<file path="src/rtl/spi_pkg.sv">
// Shared definitions for the word-oriented SPI slave.
//   SPI_MODE0..3      : {CPOL, CPHA} pairs for the four standard SPI modes
//   SPI_FILL_DEFAULT  : word shifted out when no TX word is buffered
//   spi_edge_e        : classification of a synchronised SCK transition
package spi_pkg;

    // {CPOL, CPHA}
    localparam logic [1:0] SPI_MODE0 = 2'b00;
    localparam logic [1:0] SPI_MODE1 = 2'b01;
    localparam logic [1:0] SPI_MODE2 = 2'b10;
    localparam logic [1:0] SPI_MODE3 = 2'b11;

    localparam logic [31:0] SPI_FILL_DEFAULT = 32'h0000_0000;

    typedef enum logic [1:0] {
        EDGE_NONE  = 2'b00,
        EDGE_LEAD  = 2'b01,
        EDGE_TRAIL = 2'b10
    } spi_edge_e;

endpackage

</file>
<file path="src/rtl/spi_pin_sync.sv">
// Pin conditioning for the SPI slave: brings si/sck/n_cs into the clk domain
// and classifies transitions.
//   Macro SPI_SYNC_EN : defined   -> 2-flop synchronisers on every pin
//                       undefined -> single register stage (pins already
//                                    synchronous to clk)
// Ports:
//   clk, rst_n        : system clock, async active-low reset
//   si, sck, n_cs     : raw SPI pins
//   si_sync           : si delayed by the same depth as sck
//   sck_edge          : LEAD/TRAIL pulse, NONE while chip select is inactive
//   cs_fall, cs_rise  : one-cycle pulses on synchronised n_cs edges
module spi_pin_sync
    import spi_pkg::*;
#(
    parameter logic IDLE_SCK = 1'b0
) (
    input  logic      clk,
    input  logic      rst_n,
    input  logic      si,
    input  logic      sck,
    input  logic      n_cs,
    output logic      si_sync,
    output spi_edge_e sck_edge,
    output logic      cs_fall,
    output logic      cs_rise
);

    logic sck_s;
    logic cs_s;
    logic sck_prev_r;
    logic cs_prev_r;

`ifdef SPI_SYNC_EN
    logic [1:0] si_pipe_r;
    logic [1:0] sck_pipe_r;
    logic [1:0] cs_pipe_r;

    // Two-flop synchronisers; reset to the idle pin levels
    always_ff @(posedge clk or negedge rst_n) begin
        if (!rst_n) begin
            si_pipe_r  <= 2'b00;
            sck_pipe_r <= {2{IDLE_SCK}};
            cs_pipe_r  <= 2'b11;
        end else begin
            si_pipe_r  <= {si_pipe_r[0], si};
            sck_pipe_r <= {sck_pipe_r[0], sck};
            cs_pipe_r  <= {cs_pipe_r[0], n_cs};
        end
    end

    assign si_sync = si_pipe_r[1];
    assign sck_s   = sck_pipe_r[1];
    assign cs_s    = cs_pipe_r[1];
`else
    logic si_pipe_r;
    logic sck_pipe_r;
    logic cs_pipe_r;

    // Single capture stage; reset to the idle pin levels
    always_ff @(posedge clk or negedge rst_n) begin
        if (!rst_n) begin
            si_pipe_r  <= 1'b0;
            sck_pipe_r <= IDLE_SCK;
            cs_pipe_r  <= 1'b1;
        end else begin
            si_pipe_r  <= si;
            sck_pipe_r <= sck;
            cs_pipe_r  <= n_cs;
        end
    end

    assign si_sync = si_pipe_r;
    assign sck_s   = sck_pipe_r;
    assign cs_s    = cs_pipe_r;
`endif

    // Previous synchronised levels for edge detection
    always_ff @(posedge clk or negedge rst_n) begin
        if (!rst_n) begin
            sck_prev_r <= IDLE_SCK;
            cs_prev_r  <= 1'b1;
        end else begin
            sck_prev_r <= sck_s;
            cs_prev_r  <= cs_s;
        end
    end

    // Classify the SCK transition; leaving the idle level is the leading edge
    always_comb begin
        sck_edge = EDGE_NONE;
        if (cs_s || (sck_s == sck_prev_r)) begin
            sck_edge = EDGE_NONE;
        end else if (sck_s != IDLE_SCK) begin
            sck_edge = EDGE_LEAD;
        end else begin
            sck_edge = EDGE_TRAIL;
        end
    end

    assign cs_fall = cs_prev_r & ~cs_s;
    assign cs_rise = ~cs_prev_r & cs_s;

endmodule

</file>
<file path="src/rtl/spi_slave_word.sv">
// Word-oriented full-duplex SPI slave, any CPOL/CPHA, either bit order.
//   Macro SPI_SYNC_EN : selects 2-flop pin synchronisers (see spi_pin_sync).
// Ports:
//   clk, rst_n            : system clock, async active-low reset
//   si, n_cs, sck         : MOSI, chip select (active low), SPI clock pins
//   so, so_oe             : MISO data and output enable (~n_cs, unregistered)
//   start, frame_end      : pulses on chip-select assertion / release
//   abort                 : with frame_end when a partial word was discarded
//   data_rx, valid_rx     : received word and its one-cycle strobe
//   data_tx, valid_tx,    : one-entry TX holding buffer, ready/valid
//   ready_tx
//   tx_underrun           : FILL was loaded because the buffer was empty
module spi_slave_word
    import spi_pkg::*;
#(
    parameter int               WIDTH     = 8,
    parameter int               CPOL      = 0,
    parameter int               CPHA      = 0,
    parameter int               MSB_FIRST = 1,
    parameter logic [WIDTH-1:0] FILL      = WIDTH'(SPI_FILL_DEFAULT)
) (
    input  logic             clk,
    input  logic             rst_n,
    input  logic             si,
    input  logic             n_cs,
    input  logic             sck,
    output logic             so,
    output logic             so_oe,
    output logic             start,
    output logic             frame_end,
    output logic             abort,
    output logic [WIDTH-1:0] data_rx,
    output logic             valid_rx,
    input  logic [WIDTH-1:0] data_tx,
    input  logic             valid_tx,
    output logic             ready_tx,
    output logic             tx_underrun
);

    localparam int             CNT_W    = $clog2(WIDTH);
    localparam logic [CNT_W-1:0] LAST_CNT = CNT_W'(WIDTH - 1);
    localparam logic           IDLE_SCK = (CPOL != 0) ? 1'b1 : 1'b0;
    localparam int             SO_IDX   = (MSB_FIRST != 0) ? WIDTH - 1 : 0;

    logic             si_s;
    spi_edge_e        sck_edge_s;
    logic             cs_fall_s;
    logic             cs_rise_s;

    logic [WIDTH-1:0] shift_r;
    logic [WIDTH-1:0] rx_r;
    logic [WIDTH-1:0] buf_r;
    logic             buf_full_r;
    logic [CNT_W-1:0] cnt_r;
    logic             load_pend_r;
    logic [WIDTH-1:0] data_rx_r;
    logic             valid_rx_r;
    logic             start_r;
    logic             frame_end_r;
    logic             abort_r;
    logic             underrun_r;

    logic             sample_s;
    logic             shift_s;
    logic             load_s;
    logic             accept_s;
    logic [WIDTH-1:0] rx_next_s;
    logic [WIDTH-1:0] shift_next_s;
    logic [WIDTH-1:0] load_word_s;

    spi_pin_sync #(
        .IDLE_SCK (IDLE_SCK)
    ) u_pin_sync (
        .clk      (clk),
        .rst_n    (rst_n),
        .si       (si),
        .sck      (sck),
        .n_cs     (n_cs),
        .si_sync  (si_s),
        .sck_edge (sck_edge_s),
        .cs_fall  (cs_fall_s),
        .cs_rise  (cs_rise_s)
    );

    // Map SCK edges onto sample/shift/load actions for the selected phase
    always_comb begin
        sample_s = 1'b0;
        shift_s  = 1'b0;
        load_s   = 1'b0;
        if (CPHA == 0) begin
            // First bit must be on the wire before the first edge, so the
            // word is loaded at frame start and after every completed word.
            sample_s = (sck_edge_s == EDGE_LEAD);
            shift_s  = (sck_edge_s == EDGE_TRAIL);
            load_s   = (cs_fall_s | ((sck_edge_s == EDGE_TRAIL) & load_pend_r)) & ~cs_rise_s;
        end else begin
            sample_s = (sck_edge_s == EDGE_TRAIL);
            shift_s  = (sck_edge_s == EDGE_LEAD);
            load_s   = (sck_edge_s == EDGE_LEAD) & (cnt_r == CNT_W'(0)) & ~cs_rise_s;
        end
    end

    // Next values of the receive and transmit shift paths
    always_comb begin
        rx_next_s    = rx_r;
        shift_next_s = shift_r;
        if (MSB_FIRST != 0) begin
            rx_next_s    = {rx_r[WIDTH-2:0], si_s};
            shift_next_s = {shift_r[WIDTH-2:0], 1'b0};
        end else begin
            rx_next_s    = {si_s, rx_r[WIDTH-1:1]};
            shift_next_s = {1'b0, shift_r[WIDTH-1:1]};
        end
    end

    // Word to load: buffered word if present, otherwise the fill pattern
    always_comb begin
        load_word_s = FILL;
        if (buf_full_r) begin
            load_word_s = buf_r;
        end else begin
            load_word_s = FILL;
        end
    end

    assign accept_s = valid_tx & ~buf_full_r;

    // Frame control, bit counting, shift paths and TX holding buffer
    always_ff @(posedge clk or negedge rst_n) begin
        if (!rst_n) begin
            shift_r     <= {WIDTH{1'b0}};
            rx_r        <= {WIDTH{1'b0}};
            buf_r       <= {WIDTH{1'b0}};
            buf_full_r  <= 1'b0;
            cnt_r       <= CNT_W'(0);
            load_pend_r <= 1'b0;
            data_rx_r   <= {WIDTH{1'b0}};
            valid_rx_r  <= 1'b0;
            start_r     <= 1'b0;
            frame_end_r <= 1'b0;
            abort_r     <= 1'b0;
            underrun_r  <= 1'b0;
        end else begin
            start_r     <= 1'b0;
            frame_end_r <= 1'b0;
            abort_r     <= 1'b0;
            valid_rx_r  <= 1'b0;
            underrun_r  <= 1'b0;
            if (cs_rise_s) begin
                // Partial word is dropped; the TX buffer survives the frame end
                frame_end_r <= 1'b1;
                abort_r     <= (cnt_r != CNT_W'(0));
                cnt_r       <= CNT_W'(0);
                load_pend_r <= 1'b0;
            end else begin
                if (cs_fall_s) begin
                    start_r     <= 1'b1;
                    cnt_r       <= CNT_W'(0);
                    load_pend_r <= 1'b0;
                end else begin
                    start_r     <= 1'b0;
                end
                if (sample_s) begin
                    rx_r <= rx_next_s;
                    if (cnt_r == LAST_CNT) begin
                        cnt_r       <= CNT_W'(0);
                        data_rx_r   <= rx_next_s;
                        valid_rx_r  <= 1'b1;
                        load_pend_r <= (CPHA == 0);
                    end else begin
                        cnt_r <= cnt_r + CNT_W'(1);
                    end
                end else begin
                    rx_r <= rx_r;
                end
                if (load_s) begin
                    shift_r     <= load_word_s;
                    load_pend_r <= 1'b0;
                    underrun_r  <= ~buf_full_r;
                end else if (shift_s) begin
                    shift_r <= shift_next_s;
                end else begin
                    shift_r <= shift_r;
                end
            end
            // A load from a full buffer wins; ready_tx was low so no accept
            if (load_s && buf_full_r) begin
                buf_full_r <= 1'b0;
            end else if (accept_s) begin
                buf_r      <= data_tx;
                buf_full_r <= 1'b1;
            end else begin
                buf_full_r <= buf_full_r;
            end
        end
    end

    assign so          = shift_r[SO_IDX];
    assign so_oe       = ~n_cs;
    assign start       = start_r;
    assign frame_end   = frame_end_r;
    assign abort       = abort_r;
    assign data_rx     = data_rx_r;
    assign valid_rx    = valid_rx_r;
    assign ready_tx    = ~buf_full_r;
    assign tx_underrun = underrun_r;

endmodule

</file>
<file path="config.mk">
export PLATFORM = asap7
export DESIGN_NAME = spi_slave_word
export DESIGN_NICKNAME = d
export VERILOG_FILES = /design/src/rtl/spi_pkg.sv /design/src/rtl/spi_pin_sync.sv /design/src/rtl/spi_slave_word.sv
export SDC_FILE = /design/constraint.sdc
export NUM_CORES = 1
export LEC_CHECK = 0
export ABC_AREA = 1
export BUFFER_PORTS_ARGS = -buffer_cell BUFx2_ASAP7_75t_R
export CAP_MARGIN = 0
export CORE_MARGIN = 1
export CORE_UTILIZATION = 57
export CORNER = TC
export CTS_BUF_LIST = BUFx8_ASAP7_75t_R
export DETAILED_ROUTE_END_ITERATION = 16
export MAX_ROUTING_LAYER = M5
export PLACE_DENSITY = 0.8
export SLEW_MARGIN = 40
export SYNTH_ARGS = -nofsm -noshare
export SYNTH_HDL_FRONTEND = slang
export SYNTH_SLANG_ARGS = --single-unit
</file>
<file path="constraint.sdc">
# times in ps, capacitances in fF
create_clock -name clk -period 470 [get_ports clk]
set_input_delay 94 -clock clk [delete_from_list [all_inputs] [get_ports clk]]
set_output_delay 94 -clock clk [all_outputs]
set_load 0.5 [all_outputs]
</file>
==> flow_summary.json, run 1 <==
{
  "status": "completed",
  "slew_viol_final": 0,
  "rsz0062_at_grt": "no",
  "nNetsFinal": 292,
  "ys_seq_area_share_pct": 54.19,
  "fin_ws_ps": 183.6,
  "tightest_slew_ps": 168.1,
  "drt-vias-per-instance": 5.520,
  "grt_max_degree": 21,
  "ir_drop_mv": 1.836,
  "rr_endpoint": "data_rx[4]",
  "cts_buffer_depth": 2,
  "setup_viol": 0,
  "grt.overflow.total": 0,
  "start_kind": "register",
  "diodes": 0,
  "place_ws_ps": 183.9,
  "relSlewSlack_pct": 47.47,
  "rows": 27,
  "end_kind": "register",
  "comb_power_share_pct": 25.0,
  "nFillCells": 281,
  "final_antenna_net_count": 0,
  "fin_crit_ps": 286.4,
  "hold_viol": 0,
  "wl_m3_um": 216,
  "dpl_cell_area_um2": 37.31,
  "cap_violations": 0,
  "dp_hpwl_um": 342.5,
  "holdCritPathClass": "in2async",
  "die_w_um": 9.513,
  "cts_tree": "done",
  "cts_root_buf": "BUFx8",
  "crit_arrival_ps": 315,
  "die-height_um": 9.513,
  "die-area_um2": 90.50,
  "multiInputGateArea_um2": 12.01,
  "switching_power_uw": 99.82,
  "register_area_um2": 17.44,
  "start_util_pct": 59.23,
  "coreArea_um2": 54.33,
  "syn-cell-area_um2": 32.18,
  "track_usage_pct": 8.986,
  "post-route-drc-count": 0,
  "switching_share_pct": 34.80,
  "power.total_uw": 286.8,
  "synth-seq-cells": 46,
  "post-cts-setup-buffer-count": 0,
  "critical_path_class": "reg2reg",
  "internal-power_uw": 187.0,
  "p_per_area_mw_per_mm2": 7472,
  "htree_levels": 2,
  "startpoint": "u_pin_sync.cs_pipe_r",
  "tns_ps": 0,
  "io_buffers": 29,
  "area_delta_synth_final_pct": 19.30,
  "seqPwrFrac_pct": 48.0,
  "firstDrtPassIters": 3,
  "fin_cells": 333,
  "wl_m2_um": 181,
  "r2r_slack_ps": 184,
  "clkLatencyLatePin_ps": 49,
  "dp_cells": 325,
  "fmax_ghz": 3.492,
  "postRouteWirelength_um": 447,
  "grt_pass1_wl_um": 787,
  "clockPowerShare_pct": 27.0,
  "cts_buffers": 5,
  "clk_pin_slew_ps": 18,
  "routed-via-count": 1838,
  "stdcell_area_um2": 38.39,
  "wire_per_inst_um": 1.342,
  "route.m4.wl_um": 35,
  "drive_gt1_share_pct": 19.35,
  "layout_common_cells": "DFFASRHQNx1 (46), TIEHIx1 (46), INVx1 (34), BUFx2 (29), OAI21x1 (26)",
  "ctsResizeCount": 0,
  "drt_iter0_markers": 53,
  "endpoint": "data_rx[4]",
  "clkSinkCount": 46,
  "pin_count": 30,
  "ctsHoldBuffers": 0,
  "synth.distinct_cells": 27,
  "routabilityCongestion": 0.5237,
  "syn_area_per_cell_um2": 0.1585,
  "p_leak_nw": 23.66,
  "grt_pass1_vias": 1760,
  "yosysWarnings": 1,
  "worst-path-max-fanout": 18,
  "worst_clock_skew_ps": 2.926,
  "worst_ep_required_time_ps": 499,
  "r2r_start": "u_pin_sync.cs_pipe_r",
  "r2r_cells": 5,
  "postLayoutCoreUtil_pct": 70.67,
  "syn_inst": 203,
  "post-route-period-util_pct": 60.93,
  "whs_ps": 43.83
}
[kinds of logic (layout without fill, tap and decap cells)]
group / count (synthesis) / count (layout) / share of synthesized area [%]
compound gates: 48 / 48 / 16.45
simple gates: 62 / 62 / 19.98
flops: 46 / 46 / 54.19
buf+inv: 44 / 75 / 8.337
other cells: 1 / 46 / 0.1359
xor+xnor: 1 / 1 / 0.4984
fa+ha+maj: 1 / 1 / 0.4078
[cells in the mapped netlist (all sizes together)]
| library cell | instances | area share [%] |
|---|---|---|
| AO21 | 14 | 3.8 |
| INV | 36 | 5.2 |
| TIEHI | 1 | 0.14 |
| XOR2 | 1 | 0.50 |
| OA21 | 1 | 0.32 |
| NAND2 | 24 | 6.9 |
| NOR2 | 23 | 6.6 |
| OR2 | 1 | 0.27 |
| AND2 | 4 | 1.3 |
| BUF | 8 | 3.2 |
| MAJ | 1 | 0.41 |
| OAI21 | 26 | 9.4 |
| AOI21 | 3 | 1.1 |
| AOI22 | 1 | 0.45 |
| NAND3 | 1 | 0.91 |
| DFFASRHQN | 46 | 54 |
| OR3 | 2 | 0.54 |
| NOR3 | 7 | 3.5 |
| OAI22 | 3 | 1.4 |
[flip-flops by register name, indices dropped and copies added, names as in the netlist]
name and count:
tx_underrun 1, u_pin_sync.sck_pipe_r 1, frame_end 1, valid_rx 1, data_rx 8, rx_r 7, u_pin_sync.cs_prev_r 1, shift_r 8
load_pend_r 1, start 1, u_pin_sync.sck_prev_r 1, abort 1, u_pin_sync.cs_pipe_r 1, u_pin_sync.si_sync 1, buf_r 8, cnt_r 3
buf_full_r 1
[critical path, stage by stage, from the launching register on]
cell and delay, ps:
DFFASRHQNx1 91, NAND2x2 30, NOR2x2 36, NAND3x2 67, NAND2x1 23, OAI21x1 12
[cell type report]
type	count	area share, %
clock inverters	3	0.5317
tie cells	46	5.241
clock buffers	5	2.279
multi-input cells	112	31.30
well taps	54	4.102
inverters	36	4.330
repair buffers	31	6.798
flip-flops and latches	46	45.42
[routing by layer]
metal | part of all wire, % | track usage, % | vias to the layer above
M1 | - | - | 729
M2 | 40 | 16.14 | 1004
M3 | 48 | 12.88 | 86
M4 | 7.8 | 2.480 | 19
M5 | 3.1 | 2.543 | 0
M6 | 0 | - | 0
M7 | 0 | - | -
[worst min-delay path by stage]
| stage | start | to | slack, ps | depth (start not counted) |
|---|---|---|---|---|
| 6_report | rst_n | abort | 44 | 1 |
| 5_1_grt | rst_n | cnt_r[1] | 43 | 1 |
| 4_1_cts | rst_n | abort | 44 | 1 |
| 3_5_place_dp | rx_r[0] | data_rx[1] | 57 | 1 |
| 3_3_place_gp | rx_r[3] | data_rx[4] | 56 | 1 |
| 2_1_floorplan | rx_r[0] | data_rx[1] | 55 | 1 |
[power groups by stage]
| stage | clock [mW] | combinational, mW | sequential (mW) |
|---|---|---|---|
| after floorplan | 0 | 0.0687 | 0.133 |
| after global placement | 0 | 0.0694 | 0.140 |
| after detailed placement | 0 | 0.0716 | 0.140 |
| after CTS | 0.0781 | 0.0719 | 0.138 |
| after global routing | 0.0811 | 0.0761 | 0.139 |
| final | 0.0774 | 0.0718 | 0.138 |
No activity file was read; power rests on OpenSTA's default activity.
==> run 2: changes to the inputs <==
Settings changed: ABC_AREA 1 to 0, CORE_UTILIZATION 57 to 53, PLACE_DENSITY 0.8 to 0.79.
Clock period 470 ps to 260 ps, I/O delays scaled along.
==> flow_summary.json, run 2 <==
{
  "post-cts-setup-buffer-count": 0,
  "synthTopCellsByCount": "DFFASRHQNx1 (46), INVx1 (38), NAND2x1 (14)",
  "cts_buffers": 5,
  "fin_cells": 312,
  "ctsResizeCount": 0,
  "syn-cell-area_um2": 29.04,
  "synth_compound_area_share_pct": 16.47,
  "register_area_um2": 17.44,
  "fin_crit_ps": 246.0,
  "grt_pass1_vias": 1737,
  "ctsHoldBuffers": 0,
  "htree_levels": 2,
  "end_kind": "output pin",
  "critical_path_class": "reg2out",
  "io_buffers": 29,
  "synthArstFlopShare_pct": 100.0,
  "ys.flop_type": "DFFASRHQNx1",
  "grt_max_degree": 26,
  "crit_arrival_ps": 194,
  "hold_viol": 0,
  "slew_viol_final": 0,
  "synthAdderAreaFrac_pct": 0,
  "yosys-top-cells-area": "DFFASRHQNx1 (60%), INVx1 (5.7%), AO222x2 (4.2%), NAND2x1 (4.2%), OA21x2 (4.2%)",
  "die_w_um": 9.402,
  "coreArea_um2": 53.54,
  "tns_ps": 0,
  "p_leak_nw": 23.04,
  "dp_cells": 304,
  "rsz0062_at_grt": "no",
  "nNetsFinal": 271,
  "status": "completed",
  "synth.most_common_cell": "DFFASRHQNx1",
  "post-route-drc-count": 0,
  "final_antenna_net_count": 0,
  "syn_area_per_cell_um2": 0.1623,
  "synth-seq-cells": 46,
  "p_per_area_mw_per_mm2": 11810,
  "postLayoutCoreUtil_pct": 66.18,
  "wire_per_inst_um": 1.324,
  "start_kind": "register",
  "grt.overflow.total": 0,
  "yosysWarnings": 1,
  "cap_violations": 0,
  "synth_comb_area_leader": "compound AO/OA/AOI/OAI gates",
  "cts_root_buf": "BUFx8",
  "multiInputGateArea_um2": 8.850,
  "post-route-period-util_pct": 94.60,
  "clk_pin_slew_ps": 17,
  "worst-path-max-fanout": 9,
  "syn_inst": 179,
  "dp_hpwl_um": 322.8,
  "synth_largest_area_cell": "DFFASRHQNx1",
  "clkLatencyLatePin_ps": 48,
  "die-area_um2": 88.40,
  "routabilityCongestion": 0.5440,
  "die-height_um": 9.402,
  "fmax_ghz": 4.066,
  "setup_viol": 0,
  "worst_ep_required_time_ps": 208,
  "tightest_slew_ps": 112.6,
  "clkSinkCount": 46,
  "synthDominantCellAreaShare_pct": 60.04,
  "synthSimpleGateAreaFrac_pct": 13.45,
  "rows": 27,
  "pin_count": 30,
  "diodes": 0,
  "routed-via-count": 1784,
  "start_util_pct": 54.25,
  "track_usage_pct": 8.312,
  "synth.distinct_cells": 26,
  "cts_tree": "done",
  "drt_iter0_markers": 47,
  "layout_common_cells": "DFFASRHQNx1 (46), TIEHIx1 (46), INVx1 (38), BUFx2 (29), NAND2x1 (14)",
  "drive_gt1_share_pct": 30.23,
  "firstDrtPassIters": 3,
  "cts_buffer_depth": 2,
  "worst_clock_skew_ps": 2.740,
  "relSlewSlack_pct": 64.80,
  "drt-vias-per-instance": 5.718,
  "ir_drop_mv": 3.949,
  "holdCritPathClass": "in2reg",
  "grt_pass1_wl_um": 725,
  "ys_seq_area_share_pct": 60.04,
  "postRouteWirelength_um": 413,
  "area_delta_synth_final_pct": 21.99,
  "r2r_cells": 4,
  "nFillCells": 274,
  "hold_path_depth": 1,
  "synth_xor_area_share_pct": 0.5522
}
[run 2: cell count changes after synthesis, moves of 4 or more]
cell     before  now
NAND2x1      22   14
AND3x1        0   12
AO21x1       14   10
OAI21x1      26    0
INVx1        33   38
AOI21x1       3    8
NOR2x1       21    2
AND2x2        3    9
OA21x2        1   12
AO222x2       0    7
NOR3x1        7    0
[run 2: power breakdown]
part / total, mW / switching (mW) / internal, mW
clock: 0.136 / 0.0664 / 0.0691
combinational: 0.0717 / 0.0375 / 0.0341
sequential: 0.211 / 0.0182 / 0.193
total: 0.418 / 0.122 / 0.296
[run 2: kinds of logic after synthesis]
logic type	Yosys count
other	1
DFF	46
AOI/OAI and AO/OA	40
xor gates and xnor gates	1
buffers and inverters	48
and+or+nand+nor	43
[run 2: per-stage QoR]
step | hold slack [ps] | instance area [um^2] | power [mW] | setup WS, ps
2_1_floorplan | 25.33 | 31.01 | 0.2686 | 36.58
3_3_place_gp | 57.44 | 34.37 | 0.2852 | 35.77
3_5_place_dp | 57.47 | 34.37 | 0.2867 | 31.46
4_1_cts | 4.286 | 35.43 | 0.4206 | 13.97
5_1_grt | 3.764 | 35.43 | 0.4315 | 7.358
6_report | 4.056 | 35.43 | 0.4183 | 14.04
[run 2: final timing paths]
kind,from,to,slack [ps]
worst max-delay path,buf_full_r,ready_tx,14
worst min-delay path,sck,u_pin_sync.sck_pipe_r,4
worst max register to register,u_pin_sync.cs_prev_r,shift_r[5],26
worst min register to register,rx_r[6],rx_r[6],62
max in group asynchronous,rst_n,shift_r[3],164
min in group asynchronous,rst_n,buf_r[5],19
[run 2: final cells by class]
cell class | count | area share [%]
timing repair buffer | 34 | 7.531
clock inverter | 3 | 0.5350
sequential | 46 | 49.22
tap | 54 | 4.444
inverter | 40 | 5.144
clock buffer | 5 | 2.469
multi-input combinational | 84 | 24.98
tie | 46 | 5.679
[run 2: routing by layer]
layer	routed length, um	vias up	global-route usage, %
M6	0	0	-
M2	151	971	14.13
M3	193	103	12.19
M5	24	0	2.726
M1	-	683	-
M4	43	27	2.422
M7	0	-	-
[run 2: worst max-delay path, cell delays in order (launching register included)]
cell and delay (ps):
DFFASRHQNx1 90, BUFx3 36, BUFx2 19
==> run 3: changes to the inputs <==
Settings changed: MAX_ROUTING_LAYER M5 to not set.
==> flow_summary.json, run 3 (same netlist as run 2, synthesis figures left out) <==
{
  "worst_clock_skew_ps": 2.512,
  "stdcell_area_um2": 35.44,
  "relSlewSlack_pct": 65.01,
  "track_usage_pct": 6.550,
  "die_w_um": 9.402,
  "dp_cells": 304,
  "crit_arrival_ps": 194,
  "slew_viol_final": 0,
  "r2r_cells": 4,
  "postRouteWirelength_um": 420,
  "tightest_slew_ps": 112.0,
  "grt_max_degree": 26,
  "drive_gt1_share_pct": 29.84,
  "post-route-period-util_pct": 94.58,
  "start_util_pct": 54.25,
  "grt.m4_usage_pct": 2.795,
  "place_ws_ps": 29.89,
  "cpPeakStageDelay_ps": 90,
  "hold_path_depth": 1,
  "end_kind": "output pin",
  "diodes": 0,
  "coreArea_um2": 53.54,
  "min_from": "si",
  "cap_violations": 0,
  "layout_common_cells": "DFFASRHQNx1 (46), TIEHIx1 (46), INVx1 (39), BUFx2 (29), NAND2x1 (14)",
  "ir_drop_mv": 3.268,
  "grt_pass1_wl_um": 734,
  "cts_buffer_depth": 2,
  "drt_iter0_markers": 30,
  "critical_path_class": "reg2out",
  "postLayoutCoreUtil_pct": 66.20,
  "ctsResizeCount": 0,
  "final_antenna_net_count": 0,
  "status": "completed",
  "post-cts-setup-buffer-count": 0,
  "use_m3_pct": 12.15,
  "ctsHoldBuffers": 0,
  "path_cells": "BUFx3 -> BUFx2",
  "rsz0062_at_grt": "no",
  "clkSinkCount": 46,
  "r2r_start": "u_pin_sync.cs_prev_r",
  "crit_cells": 2,
  "crit_family": "flip-flops",
  "area_delta_synth_final_pct": 22.04,
  "wire_per_inst_um": 1.346,
  "holdCritPathClass": "in2reg",
  "rows": 27,
  "grt.overflow.total": 0,
  "post-route-drc-count": 0,
  "worst-path-max-fanout": 9,
  "hold_viol": 0,
  "routabilityCongestion": 0.5322,
  "firstDrtPassIters": 3,
  "cts_buffers": 5,
  "cp_num_buf_inv": 2,
  "whs_ps": 4.188,
  "dp_hpwl_um": 317.4,
  "nNetsFinal": 271,
  "clkLatencyLatePin_ps": 48,
  "cts_root_buf": "BUFx8",
  "grt_pass1_vias": 1674,
  "dpl_cell_area_um2": 34.37,
  "globalRoutem2Util_pct": 14.74,
  "busiest_layer": "M2",
  "die-area_um2": 88.40,
  "tns_ps": 0,
  "fin_ws_ps": 14.09,
  "crit_slowest_cell": "DFFASRHQNx1",
  "drt-vias-per-instance": 5.715,
  "setup_viol": 0,
  "p_per_area_mw_per_mm2": 11880,
  "clk_pin_slew_ps": 17,
  "routed-via-count": 1783,
  "htree_levels": 2,
  "cts_tree": "done",
  "io_buffers": 29,
  "die-height_um": 9.402,
  "start_kind": "register",
  "p_leak_nw": 23.07,
  "power.total_uw": 421.1,
  "startpoint": "buf_full_r",
  "fmax_ghz": 4.067,
  "fin_crit_ps": 245.9,
  "fin_cells": 312,
  "worst_ep_required_time_ps": 208,
  "pin_count": 30
}
run 3: report_power, final:
group	internal (mW)	switching, mW	total [mW]
registers	0.193	0.0183	0.211
logic	0.0341	0.0379	0.0720
clock network	0.0698	0.0682	0.138
total	0.297	0.124	0.421
run 3: worst paths after layout:
check / to / slack [ps]
setup reg to reg: shift_r[4] / 28
min in group asynchronous: buf_r[6] / 19
setup / recovery: ready_tx / 14
hold reg to reg: rx_r[6] / 60
max in group asynchronous: cnt_r[2] / 165
hold / removal: u_pin_sync.si_sync / 4
run 3: worst reg2reg max path, delay by kind of cell, from the launching register on:
kind	cells	stage delay, ps
AOI/OAI and AO/OA	2	71
buffers and inverters	1	24
DFF	1	70
and+or+nand+nor	1	50
run 3: area by class of cell:
class	count	area [um^2]
Clock buffer	5	0.8748
Clock inverter	3	0.2041
Fill cell	286	18.09
Inverter	40	1.823
Multi-Input combinational cell	84	8.850
Sequential cell	46	17.44
Tap cell	54	1.575
Tie cell	46	2.012
Timing Repair Buffer	34	2.668
run 3: routing by layer:
metal	routed length (um)	vias up	part of all wire (%)
M7	0	-	0
M6	0	0	0
M5	21	0	5.0
M4	45	28	11
M3	201	105	48
M2	151	967	36
M1	-	683	-
